--- src/rtl/uart_tx_frame.sv ---
// -----------------------------------------------------------------------------
// uart_tx_frame
//
// UART frame serialiser running on the divided TX bit clock (one i_clk cycle
// is one bit period). A byte presented with a single-cycle strobe while idle
// is sent as: start bit (0), DATA_WIDTH data bits LSB first, an optional
// parity bit, and one stop bit (1). Strobes that arrive mid-frame are dropped.
//
// Parameters
//   DATA_WIDTH    data bits per frame (5..9)
//
// Ports
//   i_clk         TX bit clock
//   i_rst_n       synchronous, active-low reset
//   i_p_data      parallel data to transmit
//   i_data_valid  single-cycle strobe qualifying i_p_data
//   i_par_en      1 = append a parity bit
//   i_par_typ     0 = even parity, 1 = odd parity
//   o_tx_out      serial line, idles high (registered)
//   o_busy        high while a frame is on the line (registered)
// -----------------------------------------------------------------------------
module uart_tx_frame #(
    parameter int DATA_WIDTH = 8
) (
    input  logic                  i_clk,
    input  logic                  i_rst_n,
    input  logic [DATA_WIDTH-1:0] i_p_data,
    input  logic                  i_data_valid,
    input  logic                  i_par_en,
    input  logic                  i_par_typ,
    output logic                  o_tx_out,
    output logic                  o_busy
);

    localparam int CNT_W = $clog2(DATA_WIDTH);
    localparam logic [CNT_W-1:0] LAST_BIT = CNT_W'(DATA_WIDTH - 1);

    typedef enum logic [2:0] {
        IDLE,
        START,
        DATA,
        PARITY,
        STOP
    } state_t;

    state_t                  state_reg,   state_next;
    logic [DATA_WIDTH-1:0]   shift_reg,   shift_next;
    logic [CNT_W-1:0]        cnt_reg,     cnt_next;
    logic                    par_en_reg,  par_en_next;
    logic                    par_bit_reg, par_bit_next;
    logic                    tx_reg,      tx_next;
    logic                    busy_reg,    busy_next;

    // Parity is computed from the input word at acceptance, so later changes
    // on i_p_data / i_par_typ cannot affect the frame. Seeding the XOR chain
    // with i_par_typ turns even parity into odd parity.
    logic [DATA_WIDTH:0] par_chain;
    assign par_chain[0] = i_par_typ;

    generate
        for (genvar gi = 0; gi < DATA_WIDTH; gi++) begin : g_par_chain
            assign par_chain[gi+1] = par_chain[gi] ^ i_p_data[gi];
        end
    endgenerate

    // State and output registers
    always_ff @(posedge i_clk) begin
        if (!i_rst_n) begin
            state_reg   <= IDLE;
            shift_reg   <= '0;
            cnt_reg     <= '0;
            par_en_reg  <= 1'b0;
            par_bit_reg <= 1'b0;
            tx_reg      <= 1'b1;
            busy_reg    <= 1'b0;
        end else begin
            state_reg   <= state_next;
            shift_reg   <= shift_next;
            cnt_reg     <= cnt_next;
            par_en_reg  <= par_en_next;
            par_bit_reg <= par_bit_next;
            tx_reg      <= tx_next;
            busy_reg    <= busy_next;
        end
    end

    // Next-state logic. tx_next/busy_next describe the line during the state
    // being entered, which keeps both outputs registered with no extra
    // cycle of latency.
    always_comb begin
        state_next   = state_reg;
        shift_next   = shift_reg;
        cnt_next     = cnt_reg;
        par_en_next  = par_en_reg;
        par_bit_next = par_bit_reg;
        tx_next      = 1'b1;
        busy_next    = 1'b1;

        case (state_reg)
            IDLE: begin
                busy_next = 1'b0;
                if (i_data_valid) begin
                    state_next   = START;
                    shift_next   = i_p_data;
                    par_en_next  = i_par_en;
                    par_bit_next = par_chain[DATA_WIDTH];
                    tx_next      = 1'b0;
                    busy_next    = 1'b1;
                end
            end

            START: begin
                state_next = DATA;
                cnt_next   = '0;
                tx_next    = shift_reg[0];
                shift_next = shift_reg >> 1;
            end

            DATA: begin
                if (cnt_reg == LAST_BIT) begin
                    if (par_en_reg) begin
                        state_next = PARITY;
                        tx_next    = par_bit_reg;
                    end else begin
                        state_next = STOP;
                        tx_next    = 1'b1;
                    end
                end else begin
                    // shift_reg[0] already holds bit cnt_reg+1
                    cnt_next   = cnt_reg + 1'b1;
                    tx_next    = shift_reg[0];
                    shift_next = shift_reg >> 1;
                end
            end

            PARITY: begin
                state_next = STOP;
                tx_next    = 1'b1;
            end

            STOP: begin
                state_next = IDLE;
                tx_next    = 1'b1;
                busy_next  = 1'b0;
            end

            default: begin
                state_next = IDLE;
                tx_next    = 1'b1;
                busy_next  = 1'b0;
            end
        endcase
    end

    assign o_tx_out = tx_reg;
    assign o_busy   = busy_reg;

endmodule
--- config.mk ---
export PLATFORM = ihp-sg13g2
export DESIGN_NAME = uart_tx_frame
export DESIGN_NICKNAME = d
export VERILOG_FILES = /design/src/rtl/uart_tx_frame.sv
export SDC_FILE = /design/constraint.sdc
export NUM_CORES = 1
export LEC_CHECK = 0
export CORE_AREA = 22 22 85 88
export CTS_CLUSTER_DIAMETER = 50
export DETAILED_ROUTE_END_ITERATION = 10
export DIE_AREA = 0 0 107 110
export DONT_BUFFER_PORTS = 1
export HOLD_SLACK_MARGIN = 0.02
export PLACE_DENSITY = 0.76
export REMOVE_ABC_BUFFERS = 1
export SLEW_MARGIN = 20
export SYNTH_ARGS = -nofsm -noshare
export SYNTH_HDL_FRONTEND = slang
export SYNTH_SLANG_ARGS = --single-unit
--- constraint.sdc ---
create_clock -name i_clk -period 1.6 [get_ports i_clk]
set_clock_uncertainty 0.2 [all_clocks]
set_input_delay 0.08 -clock i_clk [delete_from_list [all_inputs] [get_ports i_clk]]
set_output_delay 0.08 -clock i_clk [all_outputs]
set_load 0.005 [all_outputs]
==> impl_metrics.env, run 1 <==
export IMPL_ir_worst_vdd_mv=2.80
export IMPL_cp_endpoint="par_bit_reg"
export IMPL_tns_ps=0
export IMPL_rows=17
export IMPL_crit_top_cell="dlygate4sd3_1"
export IMPL_drv_slew=0
export IMPL_taps=0
export IMPL_status="finished clean"
export IMPL_syn_area_per_cell_um2=17.1
export IMPL_design_area_um2=2310
export IMPL_synth_top_area_cell="dfrbpq_1"
export IMPL_tritoncts="done"
export IMPL_slowest_delay_ps=370
export IMPL_postSynthCellCount=114
export IMPL_clk_latency_ps=200
export IMPL_finalSetupViolCount=0
export IMPL_die_h_um=110
export IMPL_first_global_vias=836
export IMPL_grt_max_degree=9
export IMPL_worstSetupPathDepth=8
export IMPL_crit_path_start="i_data_valid"
export IMPL_n_fill_cell=220
export IMPL_crit_type="in -> reg"
export IMPL_synth_area_top_cells="dfrbpq_1 (45%), mux2_1 (7.4%), a21oi_1 (5.6%)"
export IMPL_clock_sinks=18
export IMPL_start_util_pct=48.2
export IMPL_clk_pin_slew_ps=60
export IMPL_end_kind="register"
export IMPL_synth_area_um2=1950
export IMPL_reg2reg_slack_ps=120
export IMPL_cts_buffers_inserted=5
export IMPL_ys_seq_area_share_pct=45.3
export IMPL_r2r_start="state_reg[1]"
export IMPL_p_leak_nw=119
export IMPL_power_density_nw_per_um2=472
export IMPL_num_antenna_cells=0
export IMPL_timing_final_crit_share_pct=95.3
export IMPL_via_count=861
export IMPL_hold_violations=0
export IMPL_drv_fanout=0
export IMPL_track_usage_pct=4.02
export IMPL_layout_drive_gt1_share_pct=9.09
export IMPL_gp_congestion=0.489
export IMPL_worstPathMaxFanout=5
export IMPL_area_growth_pct=18.6
export IMPL_routed_wl_um=3080
export IMPL_die_area_um2=11800
export IMPL_dp_hpwl_um=2380
export IMPL_route_detailed_drc=0
export IMPL_multi_input_area_um2=943
export IMPL_final_cell_mix="dfrbpq_1 (18), tiehi (18), dlygate4sd3_1 (13), a21oi_1 (12)"
export IMPL_yosys_warnings=1
export IMPL_fin_util_pct=57.2
export IMPL_drv_cap=0
export IMPL_max_slew_worst_pin_slew_ps=230
export IMPL_crit_family="buffers and inverters"
export IMPL_coreArea_um2=4040
export IMPL_fmax_ghz=0.656
export IMPL_wl_per_cell_um=20.0
export IMPL_cts_buffer_depth=2
export IMPL_grt_setup_unrepaired="no"
export IMPL_critPathBufInv=4
export IMPL_final_min_clock_period_ps=1520
export IMPL_root_buffer="buf_2"
export IMPL_cts_max_level=2
export IMPL_total_power_mw=1.09
export IMPL_hold_class="reg -> reg"
export IMPL_ios=15
export IMPL_crit_path_top_delay_cell="dlygate4sd3_1"
export IMPL_crit_path_cell_trace="dlygate4sd3_1, inv_1, nor4_2, buf_2, nand3b_1, mux2_1, o21ai_1, dlygate4sd3_1"
export IMPL_crit_required_ps=1480
export IMPL_placed_area_um2=2030
export IMPL_slew_headroom_pct=90.8
export IMPL_grt_pass1_wl_um=4970
export IMPL_drtIter0Drc=48
export IMPL_ff_latch_area_um2=882
export IMPL_largest_register_ffs=8
export IMPL_ctsResizeCount=0
export IMPL_ys_ff_latch=18
export IMPL_die_x_um=107
export IMPL_portBuffers=0
export IMPL_antenna_found_initial=0
export IMPL_post_drt_via_cell_ratio=5.59
export IMPL_detail_route_antenna_nets=0
export IMPL_rr_worst_depth=6
export IMPL_worstHoldPathCells=2
export IMPL_fin_nets=167
export IMPL_hold_slack_ps=112
export IMPL_r2r_end="par_bit_reg"
export IMPL_synth_cell_type_count=26
export IMPL_overflow=0
export IMPL_drt_pass1_iter_count=4
export IMPL_arrival_ps=1410
export IMPL_netlist_area_leader_share_pct=45.3
export IMPL_cp_start_kind="input port"
## per-stage QoR
step	cells	setup slack, ps
floorplan	127	366
global placement	132	321
detailed placement	132	300
CTS	152	17.3
global route	154	27.6
finish	154	76.0
## report_power, final
part	switching [mW]	internal, mW
logic	0.0942	0.128
clock network	0.100	0.0657
registers	0.0282	0.675
## logic make-up (layout without fill, tap and decap cells)
logic type      Yosys count  in the layout  synth area share [%]
compound gates           27             27                  13.6
mux                       8              8                  7.45
simple gates             43             43                  22.2
flops                    18             18                  45.3
buf+inv                  10             33                  5.96
other cells               1             18                 0.372
xor+xnor                  7              7                  5.21
## worst min-delay path by stage
stage	start	endpoint	slack, ps
floorplan	i_rst_n	state_reg[2]	-30
global placement	i_rst_n	cnt_reg[0]	-20
detailed placement	i_rst_n	cnt_reg[0]	-20
CTS	shift_reg[2]	shift_reg[2]	110
global route	shift_reg[7]	shift_reg[7]	130
finish	shift_reg[0]	shift_reg[0]	110
## tightest hold or removal path: stages (launching register included)
cell and delay (ps):
dfrbpq_1 190, nand2b_1 40, a21oi_1 50
## per-layer routing
| layer | vias up | global-route usage (%) | routed length [µm] |
|---|---|---|---|
| Metal1 | 468 | - | - |
| Metal2 | 370 | 10.9 | 1730 |
| Metal3 | 23 | 5.76 | 1230 |
| Metal4 | 0 | 0 | 118 |
| Metal5 | - | 0 | 0 |
## what timing repair did
action | CTS | global route
setup endpoints to repair | 0 | 1
hold buffers | 13 | 0
setup buffers | 0 | 2
hold endpoints to repair | 18 | 0
## layout make-up
| type | instances | area share (%) |
|---|---|---|
| multi-input combinational | 85 | 40.8 |
| sequential | 18 | 38.1 |
| timing repair buffer | 20 | 11.5 |
| tie | 18 | 5.65 |
| clock buffer | 5 | 1.96 |
| inverter | 6 | 1.41 |
| clock inverter | 2 | 0.471 |
## synth_stat cells
cell and number:
inv_1 6, a21oi_2 1, a21o_1 1, nor3_1 2, nor4_2 2, a21oi_1 12
xor2_1 1, o21ai_1 11, nand2b_1 10, xnor2_1 6, tiehi 1, nand2b_2 2
a221oi_1 2, buf_1 2, mux2_1 8, nand3b_1 3, nor2_1 4, nor3_2 2
or2_1 1, buf_16 1, nor2b_1 1, and3_1 2, dfrbpq_1 18, nand3_1 3
nand2_1 11, buf_8 1
Power figures use the tool's default switching activity.
==> inputs of run 2 (changes only) <==
RECOVER_POWER = 25   (was default)
==> impl_metrics.env, run 2 (synthesis results as in run 1) <==
export IMPL_status="finished clean"
export IMPL_cts_buffers_inserted=5
export IMPL_finalSetupViolCount=0
export IMPL_wl_metal2_um=1730
export IMPL_final_cell_mix="dfrbpq_1 (18), tiehi (18), dlygate4sd3_1 (13), a21oi_1 (12)"
export IMPL_portBuffers=0
export IMPL_grt_max_degree=9
export IMPL_crit_path_cell_trace="dlygate4sd3_1, inv_1, nor4_2, buf_2, nand3b_1, mux2_1, o21ai_1, dlygate4sd3_1"
export IMPL_detail_route_antenna_nets=0
export IMPL_total_power_mw=1.09
export IMPL_fin_ws_ps=75.6
export IMPL_crit_type="in -> reg"
export IMPL_root_buffer="buf_2"
export IMPL_rr_worst_depth=6
export IMPL_end_kind="register"
export IMPL_wl_per_cell_um=20.2
export IMPL_start_util_pct=48.2
export IMPL_placed_area_um2=2030
export IMPL_arrival_ps=1410
export IMPL_ios=15
export IMPL_track_usage_pct=4.02
export IMPL_wl_metal3_um=1250
export IMPL_slowest_delay_ps=370
export IMPL_grt_setup_unrepaired="no"
export IMPL_p_leak_nw=119
export IMPL_fmax_ghz=0.656
export IMPL_cp_start_kind="input port"
export IMPL_area_growth_pct=18.5
export IMPL_hold_class="reg -> reg"
export IMPL_largest_register_ffs=8
export IMPL_dp_slack_ps=300
export IMPL_clock_sinks=18
export IMPL_ir_worst_vdd_mv=2.80
export IMPL_cts_max_level=2
export IMPL_drt_pass1_iter_count=4
export IMPL_tns_ps=0
export IMPL_slew_headroom_pct=90.7
export IMPL_dr_wl_metal4_um=124
export IMPL_grt_pass1_wl_um=4970
export IMPL_routed_wl_um=3110
export IMPL_worstPathMaxFanout=5
export IMPL_drv_fanout=0
export IMPL_die_area_um2=11800
export IMPL_drtIter0Drc=44
export IMPL_route_detailed_drc=0
export IMPL_clk_latency_ps=200
export IMPL_hold_violations=0
export IMPL_final_min_clock_period_ps=1520
export IMPL_post_drt_via_cell_ratio=5.58
export IMPL_antenna_found_initial=0
export IMPL_drv_cap=0
export IMPL_rows=17
export IMPL_layout_drive_gt1_share_pct=8.44
export IMPL_gp_congestion=0.489
export IMPL_die_x_um=107
export IMPL_cts_buffer_depth=2
export IMPL_crit_top_cell="dlygate4sd3_1"
export IMPL_coreArea_um2=4040
export IMPL_fin_nets=167
export IMPL_power_density_nw_per_um2=473
export IMPL_taps=0
export IMPL_clk_pin_slew_ps=50
export IMPL_worstHoldPathCells=2
export IMPL_first_global_vias=836
export IMPL_crit_path_top_delay_cell="dlygate4sd3_1"
export IMPL_drv_slew=0
export IMPL_dp_hpwl_um=2380
export IMPL_crit_required_ps=1480
export IMPL_design_area_um2=2310
export IMPL_num_antenna_cells=0
export IMPL_via_count=859
export IMPL_max_slew_worst_pin_slew_ps=233
export IMPL_tritoncts="done"
export IMPL_hold_slack_ps=112
export IMPL_overflow=0
export IMPL_timing_final_crit_share_pct=95.3
export IMPL_die_h_um=110
[run 2: cell count changes in the layout (fill, tap and decap cells not counted)]
| cell | previous run | this run |
|---|---|---|
| buf_1 | 5 | 6 |
| buf_2 | 7 | 6 |
[run 2: layer usage]
layer	up-vias	track usage, %	share of wire [%]
Metal5	-	0	0
Metal4	0	0	4.0
Metal3	24	5.76	40
Metal2	369	10.9	56
Metal1	466	-	-
[run 2: through the flow]
step           utilization [%]  cells
2_1_floorplan                -    127
5_1_grt                   57.2    154
4_1_cts                   56.8    152
3_3_place_gp              50.2    132
3_5_place_dp              50.2    132
6_report                  57.2    154
[run 2: where the power goes]
part	switching, mW	total [mW]	internal [mW]
clock network	0.0999	0.166	0.0657
registers	0.0283	0.704	0.675
logic	0.0944	0.222	0.128
[run 2: layout make-up]
cell class,instances,area [µm²]
clock buffers,5,45.4
clock inverters,2,10.9
fillers,221,1730
inverters,6,32.7
multi-input cells,85,943
flip-flops and latches,18,882
tie cells,18,131
repair buffers,20,265
[run 2: timing repair]
action,4_1_cts,5_1_grt
hold endpoints to repair,18,0
hold buffers,13,0
gates resized for setup,0,0
setup endpoints to repair,0,1
setup buffers,0,2
[run 2: worst paths after layout]
kind,start,slack (ps),to
worst min register to register,shift_reg[0],110,shift_reg[0]
worst max-delay path,i_data_valid,80,par_bit_reg
worst max register to register,state_reg[1],120,par_bit_reg
worst min-delay path,shift_reg[0],110,shift_reg[0]
[run 2: critical path, delay by kind of cell]
kind | cells | cell delay (ps)
multiplexers | 1 | 130
AND/OR/NAND/NOR | 2 | 240
AO/OA/AOI/OAI | 1 | 40
buffers and inverters | 4 | 920
